This run uses the ASAP7 PDK with modified .lib files. The gates' delay, capacitance and power values were changed, so the results differ from those of the original ASAP7. The other PDK files (.lef, .gds, wire RC) are unchanged.

[src/rtl/lcd_display_pkg.sv]
// ---------------------------------------------------------------------------
// lcd_display_pkg
// Shared definitions for the HD44780 character-LCD sequencer:
//   - bit positions of the fields inside an 11-bit command ROM word
//   - the sequencer state enum
//   - lcd_cyc(): converts a wait time in microseconds into clock cycles
//   - the ASCII space used for out-of-range live-data selections
// No ports; imported by lcd_display and lcd_delay_timer.
// ---------------------------------------------------------------------------
package lcd_display_pkg;

  // Command word layout: [10]=RS, [9]=RW, [8]=SEL, [7:0]=BYTE
  localparam int CMD_WIDTH    = 11;
  localparam int CMD_RS_BIT   = 10;
  localparam int CMD_RW_BIT   = 9;
  localparam int CMD_SEL_BIT  = 8;
  localparam int CMD_BYTE_MSB = 7;

  // Instruction bytes that need the long execution wait (clear / return home)
  localparam logic [7:0] CMD_CLEAR = 8'h01;
  localparam logic [7:0] CMD_HOME  = 8'h02;

  // Shown when a live-data word selects a byte that does not exist
  localparam logic [7:0] SPACE = 8'h20;

  typedef enum logic [2:0] {
    IDLE,
    FETCH,
    SETUP,
    PULSE,
    HOLD,
    NEXT
  } lcd_state_e;

  // Cycles needed to cover tUs microseconds at clockHz, rounded up and never
  // below one. 64-bit arithmetic keeps fast clocks with long waits exact.
  function automatic int lcd_cyc(input int tUs, input int clockHz);
    longint prod;
    longint cycles;
    prod   = longint'(tUs) * longint'(clockHz);
    cycles = (prod + 64'sd999999) / 64'sd1000000;
    if (cycles < 64'sd1) begin
      cycles = 64'sd1;
    end
    return int'(cycles);
  endfunction

endpackage

[src/rtl/lcd_delay_timer.sv]
// ---------------------------------------------------------------------------
// lcd_delay_timer
// Loadable down-counter that times the E-strobe and execution waits.
// Loading value N-1 makes o_done rise N cycles later (o_done is high in the
// last cycle of the wait), so the caller leaves its state after exactly N.
// Ports:
//   i_clk    clock, rising edge
//   i_rst_n  synchronous active-low reset, clears the count
//   i_load   load i_value this cycle (takes priority over counting)
//   i_value  count to load
//   o_done   count has reached zero
// ---------------------------------------------------------------------------
module lcd_delay_timer #(
  parameter int WIDTH = 8
) (
  input  logic             i_clk,
  input  logic             i_rst_n,
  input  logic             i_load,
  input  logic [WIDTH-1:0] i_value,
  output logic             o_done
);

  logic [WIDTH-1:0] count_q;

  // Count down to zero and park there until the next load; a load always
  // wins so the sequencer can chain the strobe wait straight into the
  // execution wait without a dead cycle.
  always_ff @(posedge i_clk) begin
    if (!i_rst_n) begin
      count_q <= '0;
    end else if (i_load) begin
      count_q <= i_value;
    end else if (count_q != '0) begin
      count_q <= count_q - 1'b1;
    end
  end

  assign o_done = (count_q == '0);

endmodule

[src/rtl/lcd_display.sv]
// ---------------------------------------------------------------------------
// lcd_display
// Sequencer for an HD44780-style LCD on an 8-bit bus. Walks the window
// [i_addr_begin..i_addr_end] of an external command ROM forever, putting
// each word on the LCD pins with an E strobe and the execution wait the
// controller needs, so the screen keeps refreshing from live data.
// Ports:
//   i_clk, i_rst_n  clock and synchronous active-low reset
//   i_command       ROM word at o_addr, valid one cycle after o_addr changes
//   i_data          SIZE-1 live bytes, byte k = i_data[8k+7:8k]
//   i_addr_begin    first ROM address of the window
//   i_addr_end      last ROM address of the window (inclusive)
//   o_addr          ROM read address
//   o_data          LCD DB7..DB0
//   o_E, o_RS, o_RW LCD enable strobe, register select, read/write
// ---------------------------------------------------------------------------
module lcd_display
  import lcd_display_pkg::*;
#(
  parameter int SIZE          = 4,
  parameter int WIDTH_MEM_MAX = 4,
  parameter int CLOCK         = 25000
) (
  input  logic                       i_clk,
  input  logic                       i_rst_n,
  input  logic [CMD_WIDTH-1:0]       i_command,
  input  logic [(SIZE-1)*8-1:0]      i_data,
  input  logic [WIDTH_MEM_MAX-1:0]   i_addr_begin,
  input  logic [WIDTH_MEM_MAX-1:0]   i_addr_end,
  output logic [WIDTH_MEM_MAX-1:0]   o_addr,
  output logic [7:0]                 o_data,
  output logic                       o_E,
  output logic                       o_RS,
  output logic                       o_RW
);

  localparam int E_CYC    = lcd_cyc(1, CLOCK);
  localparam int EXEC_CYC = lcd_cyc(50, CLOCK);
  localparam int CLR_CYC  = lcd_cyc(2000, CLOCK);
  localparam int TIMER_W  = $clog2(CLR_CYC) + 1;

  lcd_state_e                 state_q;
  logic                       timerLoad;
  logic [TIMER_W-1:0]         timerValue;
  logic                       timerDone;
  logic [7:0]                 cmdByte;
  logic [7:0]                 selByte;
  logic [7:0]                 cmdData;
  logic                       isClear;
  logic [WIDTH_MEM_MAX-1:0]   addr_d;

  assign cmdByte = i_command[CMD_BYTE_MSB:0];

  // Live-data selection: BYTE indexes i_data, and any index past the last
  // byte shows a blank so a bad ROM word cannot print garbage.
  always_comb begin
    selByte = SPACE;
    for (int k = 0; k < SIZE - 1; k++) begin
      if (cmdByte == 8'(k)) begin
        selByte = i_data[8*k +: 8];
      end
    end
  end

  assign cmdData = i_command[CMD_SEL_BIT] ? selByte : cmdByte;

  // Clear display and return home run for milliseconds; decided from the
  // already-latched bus so it reflects the word currently being strobed.
  assign isClear = !o_RS && ((o_data == CMD_CLEAR) || (o_data == CMD_HOME));

  // Advance through the window; begin>end wraps naturally through the top
  // of the address space because the add is W bits wide.
  assign addr_d = (o_addr == i_addr_end) ? i_addr_begin : o_addr + 1'b1;

  // Timer loads: the strobe wait starts as SETUP hands over to PULSE, and the
  // execution wait is chained in on the cycle the strobe ends. Values are
  // N-1 because the timer reports done in its final cycle.
  always_comb begin
    timerLoad  = 1'b0;
    timerValue = '0;
    if (state_q == SETUP) begin
      timerLoad  = 1'b1;
      timerValue = TIMER_W'(E_CYC - 1);
    end else if ((state_q == PULSE) && timerDone) begin
      timerLoad  = 1'b1;
      timerValue = isClear ? TIMER_W'(CLR_CYC - 1) : TIMER_W'(EXEC_CYC - 1);
    end
  end

  lcd_delay_timer #(
    .WIDTH   (TIMER_W)
  ) u_timer (
    .i_clk   (i_clk),
    .i_rst_n (i_rst_n),
    .i_load  (timerLoad),
    .i_value (timerValue),
    .o_done  (timerDone)
  );

  // Main sequencer. All LCD pins are registered here. RS/RW/DB are taken
  // from the ROM word only when leaving SETUP, which is also the only place
  // i_data is sampled, so the bus is frozen for the whole strobe and the
  // execution wait. E rises on that same edge; the controller captures on
  // E falling, a full strobe width later.
  always_ff @(posedge i_clk) begin
    if (!i_rst_n) begin
      state_q <= IDLE;
      o_addr  <= '0;
      o_data  <= '0;
      o_E     <= 1'b0;
      o_RS    <= 1'b0;
      o_RW    <= 1'b0;
    end else begin
      unique case (state_q)
        IDLE: begin
          o_addr  <= i_addr_begin;
          state_q <= FETCH;
        end
        FETCH: begin
          state_q <= SETUP;
        end
        SETUP: begin
          o_RS    <= i_command[CMD_RS_BIT];
          o_RW    <= i_command[CMD_RW_BIT];
          o_data  <= cmdData;
          o_E     <= 1'b1;
          state_q <= PULSE;
        end
        PULSE: begin
          if (timerDone) begin
            o_E     <= 1'b0;
            state_q <= HOLD;
          end
        end
        HOLD: begin
          if (timerDone) begin
            state_q <= NEXT;
          end
        end
        NEXT: begin
          o_addr  <= addr_d;
          state_q <= FETCH;
        end
        default: begin
          state_q <= IDLE;
        end
      endcase
    end
  end

endmodule

[config.mk]
export PLATFORM = asap7
export DESIGN_NAME = lcd_display
export DESIGN_NICKNAME = d
export VERILOG_FILES = /design/src/rtl/lcd_display_pkg.sv /design/src/rtl/lcd_delay_timer.sv /design/src/rtl/lcd_display.sv
export SDC_FILE = /design/constraint.sdc
export NUM_CORES = 1
export LEC_CHECK = 0
export BUFFER_PORTS_ARGS = -buffer_cell BUFx4_ASAP7_75t_R
export CAP_MARGIN = 20
export CORE_UTILIZATION = 30
export CORNER = TC
export DETAILED_ROUTE_END_ITERATION = 16
export GPL_TIMING_DRIVEN = 0
export HOLD_SLACK_MARGIN = 6.0
export PLACE_DENSITY = 0.51
export SYNTH_ARGS = -nofsm -noshare
export SYNTH_HDL_FRONTEND = slang
export SYNTH_SLANG_ARGS = --single-unit
export TC_NLDM_LIB_FILES = /design/modified/asap7sc7p5t_AO_RVT_TT_nldm_211120.lib /design/modified/asap7sc7p5t_INVBUF_RVT_TT_nldm_220122.lib /design/modified/asap7sc7p5t_OA_RVT_TT_nldm_211120.lib /design/modified/asap7sc7p5t_SIMPLE_RVT_TT_nldm_211120.lib /design/modified/asap7sc7p5t_SEQ_RVT_TT_nldm_220123.lib
[constraint.sdc]
# times in ps, capacitances in fF
create_clock -name i_clk -period 390 [get_ports i_clk]
set_input_delay 39 -clock i_clk [delete_from_list [all_inputs] [get_ports i_clk]]
set_output_delay 39 -clock i_clk [all_outputs]
set_load 2 [all_outputs]
[asap7_excerpts/config.mk]
# Some lines of asap7/config.mk
# The design's config.mk overrides what is set with ?=.
export DONT_USE_CELLS          = *x1p*_ASAP7* *xp*_ASAP7*
export DONT_USE_CELLS          += SDF* ICG*
export PLACE_DENSITY ?= 0.60
export MIN_ROUTING_LAYER       ?= M2
export MIN_CLK_ROUTING_LAYER   ?= M4
export MAX_ROUTING_LAYER       ?= M7
[asap7_excerpts/tech.lef]
# Some lines of asap7/lef/asap7_tech_1x_201209.lef
LAYER M2
  TYPE ROUTING ;
  DIRECTION HORIZONTAL ;
  WIDTH 0.018 ;
  PITCH 0.045 0.036 ;
END M2
LAYER M3
  TYPE ROUTING ;
  DIRECTION VERTICAL ;
  PITCH 0.036 ;
  WIDTH 0.018 ;
END M3
LAYER M4
  TYPE ROUTING ;
  DIRECTION HORIZONTAL ;
  PITCH 0.048 ;
  WIDTH 0.024 ;
END M4
LAYER M5
  TYPE ROUTING ;
  DIRECTION VERTICAL ;
  PITCH 0.048 ;
  WIDTH 0.024 ;
END M5
LAYER M6
  TYPE ROUTING ;
  DIRECTION HORIZONTAL ;
  PITCH 0.064 ;
  WIDTH 0.032 ;
END M6
LAYER M7
  TYPE ROUTING ;
  DIRECTION VERTICAL ;
  PITCH 0.064 ;
  WIDTH 0.032 ;
  TYPE ROUTING ;
  DIRECTION VERTICAL ;
END M7
# Some lines of asap7/lef/asap7sc7p5t_28_R_1x_220121a.lef
SITE asap7sc7p5t
  CLASS CORE ;
  SIZE 0.054 BY 0.270 ;
END asap7sc7p5t
[asap7_excerpts/setRC.tcl]
# Some lines of asap7/setRC.tcl
# kohm/um and fF/um, for estimates until the routed wires are extracted.
set_layer_rc -layer M2 -resistance 4.62311E-02 -capacitance 1.84542E-01
set_layer_rc -layer M3 -resistance 3.63251E-02 -capacitance 1.53955E-01
set_layer_rc -layer M4 -resistance 2.03083E-02 -capacitance 1.89434E-01
set_layer_rc -layer M5 -resistance 1.93005E-02 -capacitance 1.71593E-01
set_layer_rc -layer M6 -resistance 1.18619E-02 -capacitance 1.76146E-01
set_layer_rc -layer M7 -resistance 1.25311E-02 -capacitance 1.47030E-01
set_wire_rc -signal -resistance 3.23151E-02 -capacitance 1.73323E-01
set_wire_rc -clock -resistance 5.13971E-02 -capacitance 1.44549E-01
[asap7_excerpts/modified/cells.lib]
/* modified .lib (not the original values) */
/* Excerpt of the modified library that the flow read. Cells: for some kinds of gate, the type with
   the most instances after synthesis (run 1). It also covers part of the worst setup path after
   synthesis (run 1). Some of that path's arcs have their delay table, with only the index points
   near the path's slews and loads. The other tables are samples, cut to their first index points.
   All files have the units and conditions of the first. Other cells, attributes and tables are
   omitted. */
/* /design/modified/asap7sc7p5t_AO_RVT_TT_nldm_211120.lib (modified) */
library (asap7sc7p5t_AO_RVT_TT_nldm_211120) {
  delay_model : table_lookup;
  capacitive_load_unit (1,ff);
  leakage_power_unit : "1pW";
  time_unit : "1ps";
  voltage_unit : "1V";
  nom_voltage : 0.7;
  lu_table_template (delay_template_7x7_x1) {
    variable_1 : input_net_transition;
    variable_2 : total_output_net_capacitance;
  }
  power_lut_template (power_template_7x7_x1) {
    variable_1 : input_transition_time;
    variable_2 : total_output_net_capacitance;
  }
  cell (AO21x1_ASAP7_75t_R) {
    area : 0.08748;
    leakage_power () {
      value : 243.879;
    }
    pin (Y) {
      direction : output;
      function : "(A1 * A2) + (B)";
      max_capacitance : 46.08;
      timing () {
        related_pin : "A1";
        timing_sense : positive_unate;
        timing_type : combinational;
        cell_rise (delay_template_7x7_x1) {
          index_1 ("5, 10");
          index_2 ("0.72, 1.44, 2.88");
          values ( \
            "20.6991, 24.7617, 32.1441", \
            "22.0744, 26.1352, 33.5107" \
          );
        }
      }
      internal_power () {
        related_pin : "B";
        when : "(!A1 * !A2)";
        rise_power (power_template_7x7_x1) {
          index_1 ("5, 10");
          index_2 ("0.72, 1.44");
          values ( \
            "0.0818683, 0.0851521", \
            "0.0784987, 0.081597" \
          );
        }
      }
    }
    pin (A1) {
      direction : input;
      capacitance : 0.461501;
    }
    pin (A2) {
      direction : input;
      capacitance : 0.473117;
    }
    pin (B) {
      direction : input;
      capacitance : 0.473712;
    }
  }
}
/* /design/modified/asap7sc7p5t_INVBUF_RVT_TT_nldm_220122.lib (modified) */
library (asap7sc7p5t_INVBUF_RVT_TT_nldm_211120) {
  lu_table_template (delay_template_7x7_x1) {
    variable_1 : input_net_transition;
    variable_2 : total_output_net_capacitance;
  }
  cell (BUFx2_ASAP7_75t_R) {
    area : 0.0729;
    leakage_power () {
      value : 237.381;
    }
    pin (Y) {
      direction : output;
      function : "A";
      max_capacitance : 92.16;
      timing () {
        related_pin : "A";
        timing_sense : positive_unate;
        timing_type : combinational;
        cell_rise (delay_template_7x7_x1) {
          index_1 ("5, 10, 20");
          index_2 ("1.44, 2.88");
          values ( \
            "29.6506, 35.4558", \
            "32.7631, 38.4463", \
            "38.4193, 44.141" \
          );
        }
      }
    }
    pin (A) {
      direction : input;
      capacitance : 0.566336;
    }
  }
  cell (INVx1_ASAP7_75t_R) {
    area : 0.04374;
    leakage_power () {
      value : 105.387;
    }
    pin (Y) {
      direction : output;
      function : "!A";
      max_capacitance : 46.08;
      timing () {
        related_pin : "A";
        timing_sense : negative_unate;
        timing_type : combinational;
        cell_rise (delay_template_7x7_x1) {
          index_1 ("5, 10");
          index_2 ("0.72, 1.44, 2.88");
          values ( \
            "12.0184, 17.1238, 27.1014", \
            "15.1369, 20.2117, 30.1244" \
          );
        }
      }
    }
    pin (A) {
      direction : input;
      capacitance : 0.526939;
    }
  }
}
/* /design/modified/asap7sc7p5t_OA_RVT_TT_nldm_211120.lib (modified) */
library (asap7sc7p5t_OA_RVT_TT_nldm_211120) {
  lu_table_template (delay_template_7x7_x1) {
    variable_1 : input_net_transition;
    variable_2 : total_output_net_capacitance;
  }
  cell (OA21x2_ASAP7_75t_R) {
    area : 0.10206;
    leakage_power () {
      value : 275.624;
    }
    pin (Y) {
      direction : output;
      function : "(A1 * B) + (A2 * B)";
      max_capacitance : 92.16;
      timing () {
        related_pin : "A1";
        timing_sense : positive_unate;
        timing_type : combinational;
        cell_rise (delay_template_7x7_x1) {
          index_1 ("20, 40");
          index_2 ("1.44, 2.88");
          values ( \
            "37.7451, 43.0296", \
            "45.8742, 51.273" \
          );
        }
      }
    }
    pin (A1) {
      direction : input;
      capacitance : 0.626793;
    }
    pin (A2) {
      direction : input;
      capacitance : 0.660927;
    }
    pin (B) {
      direction : input;
      capacitance : 0.647099;
    }
  }
}
/* /design/modified/asap7sc7p5t_SIMPLE_RVT_TT_nldm_211120.lib (modified) */
library (asap7sc7p5t_SIMPLE_RVT_TT_nldm_211120) {
  lu_table_template (delay_template_7x7_x1) {
    variable_1 : input_net_transition;
    variable_2 : total_output_net_capacitance;
  }
  power_lut_template (power_template_7x7_x1) {
    variable_1 : input_transition_time;
    variable_2 : total_output_net_capacitance;
  }
  cell (AND2x2_ASAP7_75t_R) {
    area : 0.08748;
    leakage_power () {
      value : 212.696;
    }
    pin (Y) {
      direction : output;
      function : "(A * B)";
      max_capacitance : 92.16;
    }
    pin (A) {
      direction : input;
      capacitance : 0.425327;
    }
    pin (B) {
      direction : input;
      capacitance : 0.463163;
    }
  }
  cell (AND4x1_ASAP7_75t_R) {
    area : 0.10206;
    pin (Y) {
      direction : output;
      function : "(A * B * C * D)";
      max_capacitance : 46.08;
      timing () {
        related_pin : "A";
        timing_sense : positive_unate;
        timing_type : combinational;
        cell_rise (delay_template_7x7_x1) {
          index_1 ("20, 40, 80, 160");
          index_2 ("1.44, 2.88");
          values ( \
            "59.0006, 71.0026", \
            "68.0114, 80.0225", \
            "80.4231, 92.704", \
            "98.9136, 111.249" \
          );
        }
      }
      timing () {
        related_pin : "C";
        timing_sense : positive_unate;
        timing_type : combinational;
        cell_rise (delay_template_7x7_x1) {
          index_1 ("40, 80");
          index_2 ("0.72, 1.44");
          values ( \
            "60.7418, 67.9409", \
            "69.5179, 76.9132" \
          );
        }
      }
    }
    pin (A) {
      direction : input;
      capacitance : 0.523266;
    }
    pin (B) {
      direction : input;
      capacitance : 0.486218;
    }
    pin (C) {
      direction : input;
      capacitance : 0.483388;
    }
    pin (D) {
      direction : input;
      capacitance : 0.499646;
    }
  }
  cell (AND4x2_ASAP7_75t_R) {
    area : 0.11664;
    pin (Y) {
      direction : output;
      function : "(A * B * C * D)";
      max_capacitance : 92.16;
      timing () {
        related_pin : "D";
        timing_sense : positive_unate;
        timing_type : combinational;
        cell_rise (delay_template_7x7_x1) {
          index_1 ("40, 80");
          index_2 ("2.88, 5.76");
          values ( \
            "78.8873, 92.0723", \
            "86.5258, 99.9726" \
          );
        }
      }
    }
    pin (A) {
      direction : input;
      capacitance : 0.52281;
    }
    pin (B) {
      direction : input;
      capacitance : 0.485016;
    }
    pin (C) {
      direction : input;
      capacitance : 0.482841;
    }
    pin (D) {
      direction : input;
      capacitance : 0.497918;
    }
  }
  cell (NAND2x1_ASAP7_75t_R) {
    area : 0.08748;
    leakage_power () {
      value : 174.26;
    }
    pin (Y) {
      direction : output;
      function : "(!A) + (!B)";
      max_capacitance : 46.08;
      timing () {
        related_pin : "A";
        timing_sense : negative_unate;
        timing_type : combinational;
        cell_rise (delay_template_7x7_x1) {
          index_1 ("5, 10, 20");
          index_2 ("0.72, 1.44");
          values ( \
            "18.0562, 23.2139", \
            "21.0409, 26.368", \
            "27.4062, 32.6328" \
          );
        }
      }
    }
    pin (A) {
      direction : input;
      capacitance : 0.792146;
    }
    pin (B) {
      direction : input;
      capacitance : 0.792265;
    }
  }
  cell (NOR2x1_ASAP7_75t_R) {
    area : 0.08748;
    leakage_power () {
      value : 125.556;
    }
    pin (Y) {
      direction : output;
      function : "(!A * !B)";
      max_capacitance : 46.08;
      timing () {
        related_pin : "A";
        timing_sense : negative_unate;
        timing_type : combinational;
        cell_rise (delay_template_7x7_x1) {
          index_1 ("5, 10");
          index_2 ("0.72, 1.44");
          values ( \
            "9.78094, 12.7377", \
            "11.3655, 14.3456" \
          );
        }
      }
    }
    pin (A) {
      direction : input;
      capacitance : 1.12152;
    }
    pin (B) {
      direction : input;
      capacitance : 1.13924;
    }
  }
  cell (OR3x1_ASAP7_75t_R) {
    area : 0.08748;
    leakage_power () {
      value : 276.602;
    }
    pin (Y) {
      direction : output;
      function : "(A) + (B) + (C)";
      max_capacitance : 46.08;
      timing () {
        related_pin : "A";
        timing_sense : positive_unate;
        timing_type : combinational;
        cell_rise (delay_template_7x7_x1) {
          index_1 ("5, 10");
          index_2 ("0.72, 1.44, 2.88");
          values ( \
            "17.1631, 21.1108, 28.6131", \
            "19.3247, 23.265, 30.7791" \
          );
        }
      }
      internal_power () {
        related_pin : "C";
        rise_power (power_template_7x7_x1) {
          index_1 ("5, 10");
          index_2 ("0.72, 1.44, 2.88");
          values ( \
            "0.11302, 0.117749, 0.121829", \
            "0.108853, 0.113494, 0.118314" \
          );
        }
      }
    }
    pin (A) {
      direction : input;
      capacitance : 0.597424;
    }
    pin (B) {
      direction : input;
      capacitance : 0.558593;
    }
    pin (C) {
      direction : input;
      capacitance : 0.558881;
    }
  }
  cell (XOR2x2_ASAP7_75t_R) {
    area : 0.16038;
    leakage_power () {
      value : 397.23;
    }
    pin (Y) {
      direction : output;
      function : "(A * !B) + (!A * B)";
      max_capacitance : 92.16;
      timing () {
        related_pin : "A";
        timing_sense : positive_unate;
        timing_type : combinational;
        when : "!B";
        cell_rise (delay_template_7x7_x1) {
          index_1 ("5, 10, 20");
          index_2 ("1.44, 2.88");
          values ( \
            "34.492, 40.3417", \
            "36.2983, 42.1439", \
            "39.6475, 45.4659" \
          );
        }
      }
    }
    pin (A) {
      direction : input;
      capacitance : 0.90242;
    }
    pin (B) {
      direction : input;
      capacitance : 0.95259;
    }
  }
}
/* /design/modified/asap7sc7p5t_SEQ_RVT_TT_nldm_220123.lib (modified) */
library (asap7sc7p5t_SEQ_RVT_TT_nldm_220123) {
  lu_table_template (delay_template_7x7) {
    variable_1 : input_net_transition;
    variable_2 : total_output_net_capacitance;
  }
  power_lut_template (passive_power_template_7x1) {
    variable_1 : input_transition_time;
  }
  cell (DFFHQNx1_ASAP7_75t_R) {
    area : 0.2916;
    leakage_power () {
      value : 411.229;
    }
    pin (QN) {
      direction : output;
      function : "IQN";
      max_capacitance : 46.08;
      timing () {
        related_pin : "CLK";
        timing_sense : non_unate;
        timing_type : rising_edge;
        cell_rise (delay_template_7x7) {
          index_1 ("5, 10");
          index_2 ("2.88, 5.76");
          values ( \
            "99.0935, 121.184", \
            "101.97, 124.058" \
          );
        }
      }
    }
    pin (CLK) {
      direction : input;
      capacitance : 0.43201;
      internal_power () {
        when : "(!D * !QN)";
        fall_power (passive_power_template_7x1) {
          index_1 ("5, 10");
          values ( \
            "0.476285, 0.473436" \
          );
        }
      }
    }
    pin (D) {
      direction : input;
      capacitance : 0.508528;
    }
    ff (IQN,IQNN) {
      clocked_on : "CLK";
      next_state : "!D";
    }
  }
}
Results with the modified .lib:
* After elaboration in Yosys (flattened, before gate mapping) *
Cells that the tools add are included.

word-level totals
  flip-flop bits (word level) = 25
  bits of input ports = 45
  logic and storage cells = 53

operators by class
  $add $sub $neg = 2
  eq/ne operators = 12
  mux-type cells = 18
  reduce and logical (&&, ||, !) cells = 14

operators with widths
  kind                 count
  $mux 8               4
  $mux 6               3
  $eq 8x1->1 const B   2
  $eq 8x2->1 const B   2
  $pmux 3 s5           1
  $mux 7               2
  $logic_not 8->1      1
  $pmux 4 s2           1
  $logic_not 7->1      1
  $reduce_bool 7->1    1
  $sub 7x1->7 const B  1
  $eq 3x2->1 const B   2
  $eq 3x3->1 const B   2
  $mux 3               2
  $reduce_bool 2->1    3
  $add 4x1->4 const B  1
  $eq 4x4->1           1
  $mux 4               1
  $ne 2x2->1 const B   2
  $reduce_and 2->1     2
  $eq 3x1->1 const B   1
  $logic_not 3->1      1
  $mux 1               3
  $logic_and 1x1->1    2
  other kinds (4)      4

* Longest topological paths before layout *
Gate-level depths: netlist (run 1).

  depth after elaboration = 7
  mapped depth = 7
  gate-level depth less buffers = 5

* Modules after synthesis *
A second synthesis (run 1) with hierarchy kept.

unflattened totals
  cells, all modules = 246
  area, all modules = 28.970 um^2

by module, submodules not included
  module           times used  cells each  area an instance (um^2)  sequential area each (um^2)
  lcd_display      1           200         22.643                   5.249
  lcd_delay_timer  1           46          6.328                    2.041

* Least setup slack after synthesis (run 1) *
OpenSTA, ideal clock, no wires.

  kind = reg2reg
  start = register u_timer.count_q[0]
  end = register u_timer.count_q[4]
  library setup time = 34.2 ps
  data arrival time = 368.5 ps
  data required time = 355.8 ps
  path slack = -12.7 ps
  stages on the path, launching flop included = 5
  path buffers = 0
  period minus slack after synthesis = 402.7 ps
  cells stage by stage = DFFHQNx1 > AND4x1 > AND4x2 > AND4x1 > OA21x2

between the ends
  word-level cells in the longest chain between the ends = 5
  elaborated cells on any way between the ends = 11
  those cells by class = add/sub (1); mux (6); reduce/logical (4)

ends and longest elaborated chain
  what                                                                 RTL line               text
  start: declaration                                                   lcd_delay_timer.sv:23  logic [WIDTH-1:0] count_q;
  start signal: assignment                                             lcd_delay_timer.sv:32  count_q <= i_value;
  start signal: assignment                                             lcd_delay_timer.sv:34  count_q <= count_q - 1'b1;
  parallel branches: the longest is 5 deep, another holds $sub 7x1->7  --

Parallel ways; which one is timed is not known. The select of a mux whose other input is x is not followed.
A chain may end at the register's enable or synchronous reset.

* Worst setup path in the final report (run 1) *
  start = register o_addr[1]
  end = register o_addr[2]

between the ends
  word-level cells in the longest chain between the ends = 3
  elaborated cells on any way between the ends = 4
  those cells by class = add/sub (1); eq/ne (1); mux (2)

ends and longest elaborated chain
  what                                              RTL line            text
  start: declaration                                lcd_display.sv:30   output logic [WIDTH_MEM_MAX-1:0] o_addr,
  start signal: assignment                          lcd_display.sv:116  o_addr <= i_addr_begin;
  start signal: assignment                          lcd_display.sv:141  o_addr <= addr_d;
  $add 4x1->4 / $eq 4x4->1 (equally long branches)  lcd_display.sv:73   assign addr_d = (o_addr == i_addr_end) ? i_addr_begin : o_addr + 1'b1;
  $mux 4 (*)                                        lcd_display.sv:73
  $pmux 4 s2 (*)                                    lcd_display.sv:114  unique case (state_q)

Mark *: on every way between the ends. The rest lies on a longest branch, timed or not.

* The excerpt's cells in the synthesized netlist (run 1) *
cells by type
  cell                           count  total area (um^2)
  DFFHQNx1                       25     7.290
  INVx1                          24     1.050
  AO21x1                         20     1.750
  OR3x1                          17     1.487
  OA21x2                         14     1.429
  AND2x2                         13     1.137
  AND4x1                         9      0.919
  XOR2x2                         7      1.123
  BUFx2                          6      0.437
  NAND2x1                        4      0.350
  NOR2x1                         2      0.175
  AND4x2                         1      0.117
  types not in the excerpt (19)  57     7.188
  total                          199    24.451

* Cell delays on the worst setup path before layout (run 1) *
OpenSTA, ideal clock, no wires.

launch
  kind = reg2reg
  clock arrival at the launching flip-flop = 0.0 ps

arcs
  cell      timing arc  transitions   input transition (ps)  fanout  load (fF)  cell delay (ps)  output arrival (ps)
  DFFHQNx1  CLK to QN   rise to rise  0.0                    5       3.42       100.4            100.4
  AND4x1    A to Y      rise to rise  69.0                   3       1.91       81.0             181.4
  AND4x2    D to Y      rise to rise  44.6                   5       2.96       80.1             261.5
  AND4x1    C to Y      rise to rise  42.3                   2       1.28       66.8             328.4
  OA21x2    A1 to Y     rise to rise  34.5                   1       0.51       40.2             368.5

at the end point
  data arrival time = 368.5 ps
  data required time = 355.8 ps
  path slack = -12.7 ps

Results with the modified .lib:
==> results of run 1 <==
final timing paths:
| path | slack, ps | from | cells after the start | endpoint |
|---|---|---|---|---|
| max | -22 | o_addr[1]$_SDFFE_PN0P_ | 5 | o_addr[2]$_SDFFE_PN0P_ |
| min | 12 | i_addr_begin[0] | 4 | o_addr[0]$_SDFFE_PN0P_ |
| max reg2reg | -22 | o_addr[1]$_SDFFE_PN0P_ | 5 | o_addr[2]$_SDFFE_PN0P_ |
| min reg2reg | 109 | u_timer.count_q[5]$_SDFFE_PN0P_ | 1 | u_timer.count_q[6]$_SDFFE_PN0P_ |
critical path, delay by kind of cell (launching register included):
kind / cells / cell delay [ps]
and+or+nand+nor: 3 / 163
DFF: 1 / 135
xor gates and xnor gates: 1 / 72
AOI/OAI and AO/OA: 1 / 27
layout make-up:
| cell class | count | area, um2 |
|---|---|---|
| flip-flops and latches | 25 | 7.30 |
| inverters | 26 | 1.22 |
| fillers | 448 | 44.5 |
| clock inverters | 1 | 0.0875 |
| repair buffers | 85 | 8.33 |
| plain buffers | 11 | 1.12 |
| multi-input cells | 137 | 15.2 |
| clock buffers | 3 | 0.219 |
| well taps | 66 | 1.92 |
report_power, final:
| part | leakage [nW] | switching, mW | internal [mW] | total [mW] |
|---|---|---|---|---|
| clock network | 0.567 | 0.0235 | 0.0130 | 0.0365 |
| logic | 49.8 | 0.0886 | 0.167 | 0.255 |
| registers | 10.1 | 0.0131 | 0.0886 | 0.102 |
| total | 60.4 | 0.125 | 0.268 | 0.394 |
repair_timing:
action,CTS,global route
resized for setup,6,7
endpoints found under the hold margin,6,0
cloned,1,0
hold buffers,6,0
setup buffers,16,4
endpoints found under the setup margin,22,14
pin swaps,11,7
cell usage in the layout (no fill, tap or decap), types with 2 or more instances in the layout:
cell type / count
AND4x1: 9
AO21x1: 20
DFFHQNx1: 24
INVx2: 2
AOI21x1: 3
AND2x2: 12
INVx3: 2
OA211x2: 9
AND5x2: 2
NOR2x1: 2
BUFx3: 21
BUFx6f: 6
INVx1: 22
AO32x1: 7
AOI211x1: 4
OA21x2: 14
BUFx2: 14
OR3x1: 17
OR2x2: 4
AO221x1: 3
OR4x1: 2
XOR2x2: 7
BUFx4: 57
AND3x1: 7
NAND2x1: 4
XNOR2x2: 2
flip-flops by register name (all words and copies together), names as in the netlist:
signal	flops
o_RW	1
o_RS	1
o_addr	4
u_timer.count_q	7
o_data	8
state_q	3
o_E	1
logic make-up after synthesis:
kind of cell / count (synthesis) / share of synthesized area (%)
buffers and inverters: 37 / 9.42
and+or+nand+nor: 67 / 27.4
xor gates and xnor gates: 10 / 6.62
DFF: 25 / 29.8
AOI/OAI and AO/OA: 60 / 26.7
metal layers:
metal	track usage (%)	vias to the layer above	share of wire (%)
M5	1.60	0	2.8
M3	13.2	98	51
M2	11.9	1090	39
M7	0	-	0
M1	-	889	-
M4	2.50	26	7.5
M6	0	0	0
per-stage QoR:
stage	hold slack [ps]	cell area (um2)
final	11.7	35.4
after detailed placement	101	32.3
after CTS	9.41	34.8
after global routing	8.12	35.4
after floorplan	54.8	24.5
after global placement	99.6	32.3
==> key figures, run 1 <==
Yosys
  • Top post-synthesis cells by area: DFFHQNx1 30%, AO21x1 7.2%, OR3x1 6.1%
  • Yosys top cell area share: 29.8%
  • Post-Syn Nets: about 240
  • Synthesis-stage register bit count: 25
  • Synth unique cells: 31
  • Post-synthesis sequential area ratio: between 20% and 30%
  • Synth top cells by count: 25 x DFFHQNx1, 24 x INVx1, 20 x AO21x1
  • Mapped Avg Cell Area: approximately 0.12 um2
  • Ys flop type: DFFHQNx1
  • Ys Warns: 1
  • Share of flip-flops with an asynchronous set or reset: 0%
  • Yosys top cell by area: DFFHQNx1
  • Synth Cell Area: 24.5 um2
  • Most common cell in the netlist: DFFHQNx1
  • Cells after Synth: between 150 and 200

Placement
  • Placer Congestion: 0.528
  • Hpwl dp: 474 um
  • Placed cell count: roughly 320
  • Post-Place Worst Slack: -32.1 ps
  • Input/output buffers: 58

STA
  • Final setup fails: 9
  • F_max: 2420 MHz
  • Slew headroom: a little under three quarters
  • Final period util: 106%
  • Unrepaired setup endpoints after global routing: yes
  • Slack of the critical path: -22.4 ps
  • Crit path time final: about 410 ps
  • Clock Skew: between 9 and 10 ps
  • Slew Limit Fails: 0
  • Slew @ Worst Pin: 90.4 ps
  • Hold Violations, Final: 0
  • Setup TNS: -133 ps

Clock tree
  • Root Driver: BUFx2
  • CTS tree: done
  • H-tree Lvls: 1
  • CTS sink cnt: 25
  • Clock transition at the registers of the reported paths: 72 ps
  • CTS Buffer Depth: 2
  • TritonCTS Buffers: 3
  • Clock latency on the worst-skew pair: 93 ps

Route
  • Via count: 2103
  • Detail-routed via count per cell: between 5 and 6
  • WL M3: 305 um
  • Post-route DRC violation count: 0
  • WL per Instance: 1.69 um
  • Initial DRC Count: just over 40
  • WL M2: 231 um
  • Final ANT Viol Nets: 0
  • First-pass detailed-route iteration total: 2
  • Final WL: 599 um
  • DR WL M4: 45 um

Die
  • Num ports: 60
  • Initial Util: between 30% and 40%
  • Core Area: 79.9 um2
  • Die height: 11.0 um
  • Cell row count: 33
  • Die X: 11.0 um
  • Die Area: 122 um2

Global routing
  • Gr ovfl total: 0
  • Vias in the first global route: 2094
  • Largest net degree at the start of global routing: 16
  • First-pass GRT wire length: a little under 1 mm
  • GRT Overall Usage: 6.05%

Power and ir drop
  • Worst vdd ir: ~2.8 mV
  • PD cells: 11100 nW/um2
  • LEAKAGE: 60.4 nW
  • Total power: 394 uW

Finish
  • Nets: 334
  • Fin util: 44.3%
  • Final cell count without fillers: around 350
  • ANT cells: 0
  • Fraction of layout cells with a size suffix above 1: 55.9%
  • Area grow syn2layout: 44.7%

Hold path
  • Hold crit path type: in -> reg

Critical path
  • CP Data Arrival Time: 489 ps
  • Crit Path Category: reg -> reg
  • Crit Path Max Fanout: 6
  • Crit. End Element: flip-flop
  • Worst EP required: 467 ps
  • Slowest CP cell: DFFHQNx1
  • Slowest stage delay, CP: about 140 ps
  • Critical Path Start Type: flip-flop
  • CP cell instances: XOR2x2 -> AND4x1 -> OR2x2 -> AO21x1 -> AND5x2

Run
  • Max cap viols: 0

Status
  • Status: finished with violations
  • Failing checks: setup timing
Note: power is estimated with default switching activity, not from simulation.
==> run 2: changes to the inputs <==
- ABC_AREA: unset -> 1
- CTS_BUF_LIST: unset -> BUFx8_ASAP7_75t_R
- PLACE_DENSITY: 0.51 -> 0.5
Results with the modified .lib:
==> key figures, run 2 <==
Critical path
  • Crit. End Element: flip-flop (unchanged)
  • CP Data Arrival Time: 447 ps (was 489 ps)
  • Critical Path Start Type: flip-flop (unchanged)
  • Worst EP required: 461 ps (was 467 ps)
  • Crit Path Category: reg -> reg (unchanged)
  • Crit Path Max Fanout: 8 (was 6)

Power and ir drop
  • PD cells: 10800 nW/um2 (was 11100 nW/um2)
  • Worst vdd ir: 2.82 mV (was 2.79 mV)
  • LEAKAGE: 59.6 nW (was 60.4 nW)
  • Total power: 413 uW (was 394 uW)

Route
  • Final WL: 590 um (was 599 um)
  • Post-route DRC violation count: 0 (unchanged)
  • First-pass detailed-route iteration total: 2 (unchanged)
  • WL M2: 234 um (was 231 um)
  • Via count: 2102 (was 2103)
  • WL per Instance: 1.54 um (was 1.69 um)
  • Final ANT Viol Nets: 0 (unchanged)
  • Initial DRC Count: 7 (was 41)
  • DR WL M4: 61 um (was 45 um)
  • Detail-routed via count per cell: 5.47 (was 5.94)
  • WL M3: 271 um (was 305 um)

Yosys
  • Post-Syn Nets: 287 (was 244)
  • Synth Cell Area: 28.7 um2 (was 24.5 um2)
  • Share of flip-flops with an asynchronous set or reset: 0% (unchanged)
  • Synthesis-stage register bit count: 25 (unchanged)
  • Synth unique cells: 30 (was 31)
  • Ys flop type: DFFHQNx1 (unchanged)
  • Top post-synthesis cells by area: DFFHQNx1 25%, AOI21x1 17%, NOR2x1 10% (was DFFHQNx1 30%, AO21x1 7.2%, OR3x1 6.1%)
  • Adder-cell share of the synthesized area: 0% (unchanged)
  • Area share of and/or/nand/nor cells after synthesis: 26.2% (was 27.4%)
  • Post-synthesis compound-gate area fraction: 31.9% (was 26.7%)
  • Mapped Avg Cell Area: 0.119 um2 (was 0.123 um2)
  • Yosys top cell area share: 25.4% (was 29.8%)
  • XOR/XNOR Fraction of Synth Area: 4.47% (was 6.62%)
  • Ys Warns: 1 (unchanged)
  • Largest family of logic cells by synthesized area: compound AO/OA/AOI/OAI gates (was simple AND/OR/NAND/NOR gates)
  • Synth top cells by count: 42 x AOI21x1, 42 x INVx1, 33 x NOR2x1 (was 25 x DFFHQNx1, 24 x INVx1, 20 x AO21x1)
  • Cells after Synth: 242 (was 199)
  • Post-synthesis sequential area ratio: 25.4% (was 29.8%)
  • Yosys top cell by area: DFFHQNx1 (unchanged)

Global routing
  • Largest net degree at the start of global routing: 17 (was 16)
  • Gr ovfl total: 0 (unchanged)
  • GRT Overall Usage: 5.27% (was 6.05%)
  • Vias in the first global route: 2025 (was 2094)
  • First-pass GRT wire length: 951 um (was 969 um)

STA
  • Clock Skew: 5.19 ps (was 9.01 ps)
  • Slew headroom: 65.4% (was 71.7%)
  • Slew @ Worst Pin: 111 ps (was 90.4 ps)
  • Final period util: 96.3% (was 106%)
  • Hold Violations, Final: 0 (unchanged)
  • F_max: 2660 MHz (was 2420 MHz)
  • Final setup fails: 0 (was 9)
  • Crit path time final: 376 ps (was 412 ps)
  • Slew Limit Fails: 0 (unchanged)
  • Slack of the critical path: 14.5 ps (was -22.4 ps)

Finish
  • Nets: 360 (was 334)
  • Largest Register: o_data (unchanged)
  • Multi-input gate area: 18.1 um2 (was 15.2 um2)
  • Highest-count cells in the layout ignoring fill and taps: 57 x BUFx4, 42 x INVx1, 42 x AOI21x1 (was 57 x BUFx4, 24 x DFFHQNx1, 22 x INVx1)
  • Fin util: 41.5% (was 44.3%)
  • ANT cells: 0 (unchanged)
  • Fill cells: 503 (was 448)
  • Leading registers by flop count: o_data (8), u_timer.count_q (7), o_addr (4) (unchanged)
  • Register Area: 7.30 um2 (unchanged)
  • Max reg flops: 8 (unchanged)
  • Post-route design area: 38.2 um2 (was 35.4 um2)
  • Area grow syn2layout: 32.8% (was 44.7%)
  • Most common cell after layout, fill and taps aside: BUFx4 (unchanged)
  • Fraction of layout cells with a size suffix above 1: 39.2% (was 55.9%)

Hold path
  • Hold crit path type: in -> reg (unchanged)

Clock tree
  • Root Driver: BUFx8 (was BUFx2)
  • Clock transition at the registers of the reported paths: 33 ps (was 72 ps)
  • CTS tree: done (unchanged)
  • CTS sink cnt: 25 (unchanged)
  • H-tree Lvls: 1 (unchanged)
  • TritonCTS Buffers: 3 (unchanged)
  • CTS Buffer Depth: 2 (unchanged)
  • Clock latency on the worst-skew pair: 85 ps (was 93 ps)

Placement
  • Hpwl dp: 493 um (was 474 um)
  • Input/output buffers: 57 (was 58)
  • Post-Place Worst Slack: -13.1 ps (was -32.1 ps)
  • Placed Instance Area: 36.6 um2 (was 32.3 um2)
  • Placer Congestion: 0.526 (was 0.528)

Die
  • Cell row count: 35 (was 33)
  • Die height: 11.8 um (was 11.0 um)
  • Die X: 11.8 um (was 11.0 um)
  • Num ports: 60 (unchanged)
  • Initial Util: 31.3% (was 30.6%)
  • Die Area: 139 um2 (was 122 um2)
  • Core Area: 91.9 um2 (was 79.9 um2)

Status
  • Status: finished clean (was finished with violations)

Run
  • Max cap viols: 0 (unchanged)
==> run 2: cell types whose count changed after synthesis, moves of 7 or more <==
cell,before,now
AOI21x1,3,42
NOR2x1,2,33
INVx1,24,42
OR3x1,17,0
NOR3x1,1,13
AND2x2,13,2
OAI21x1,0,10
AND4x1,9,0
AO21x1,20,11
AO32x1,7,0
==> run 2: logic make-up after synthesis <==
logic type,Yosys count
simple gates,68
compound gates,80
xor+xnor,8
flops,25
buf+inv,61
==> run 2: per-stage QoR <==
step                      hold slack [ps]  instances  TNS [ps]
after floorplan                      53.6        242         0
after global placement               96.1        369     -30.2
after detailed placement             95.9        369     -21.9
after CTS                            6.79        377         0
after global routing                 8.76        384    -0.737
final                                8.18        384         0
==> run 2: layout make-up <==
cell class / count / area share [%]
clock buffers: 3 / 1.38
well taps: 70 / 5.35
clock inverters: 1 / 0.306
repair buffers: 67 / 17.4
plain buffers: 8 / 2.14
multi-input cells: 157 / 47.4
flip-flops and latches: 25 / 19.1
inverters: 53 / 6.88
==> run 2: report_power, final <==
part           switching (mW)  internal, mW
clock                  0.0257        0.0391
sequential             0.0163        0.0895
combinational           0.116         0.126
==> run 2: path summary, 6_finish.rpt <==
kind                                start                      to  slack [ps]  cells past startpoint
hold / removal            i_addr_begin[3]  o_addr[3]$_SDFFE_PN0P_           8                      4
setup reg to reg  state_q[1]$_SDFFE_PN0P_  o_addr[1]$_SDFFE_PN0P_          14                      8
hold reg to reg    o_data[7]$_SDFFE_PN0P_  o_data[7]$_SDFFE_PN0P_          99                      2
setup / recovery  state_q[1]$_SDFFE_PN0P_  o_addr[1]$_SDFFE_PN0P_          14                      8
==> run 2: worst max-delay path, cell delays in order (launching register included) <==
cell	delay, ps
DFFHQNx2	136
NAND2x2	59
NOR2x2	24
INVx3	17
AOI21x1	15
BUFx6f	43
AOI21x1	27
OAI21x1	23
NOR2x1	15
==> run 2: metal layers <==
metal / vias up / global-route usage, % / share of wire, %
M7: - / 0 / 0
M6: 0 / 0 / 0
M5: 0 / 1.71 / 3.7
M4: 19 / 2.44 / 10
M3: 81 / 10.1 / 46
M2: 1088 / 11.6 / 40
M1: 914 / - / -
==> run 2: timing repair <==
action / CTS / global route
endpoints found under the setup margin: 5 / 7
setup buffers: 1 / 6
pin swaps: 0 / 2
resized for setup: 1 / 0
cloned: 0 / 1
hold buffers: 3 / 0
hold endpoints to repair: 3 / 0
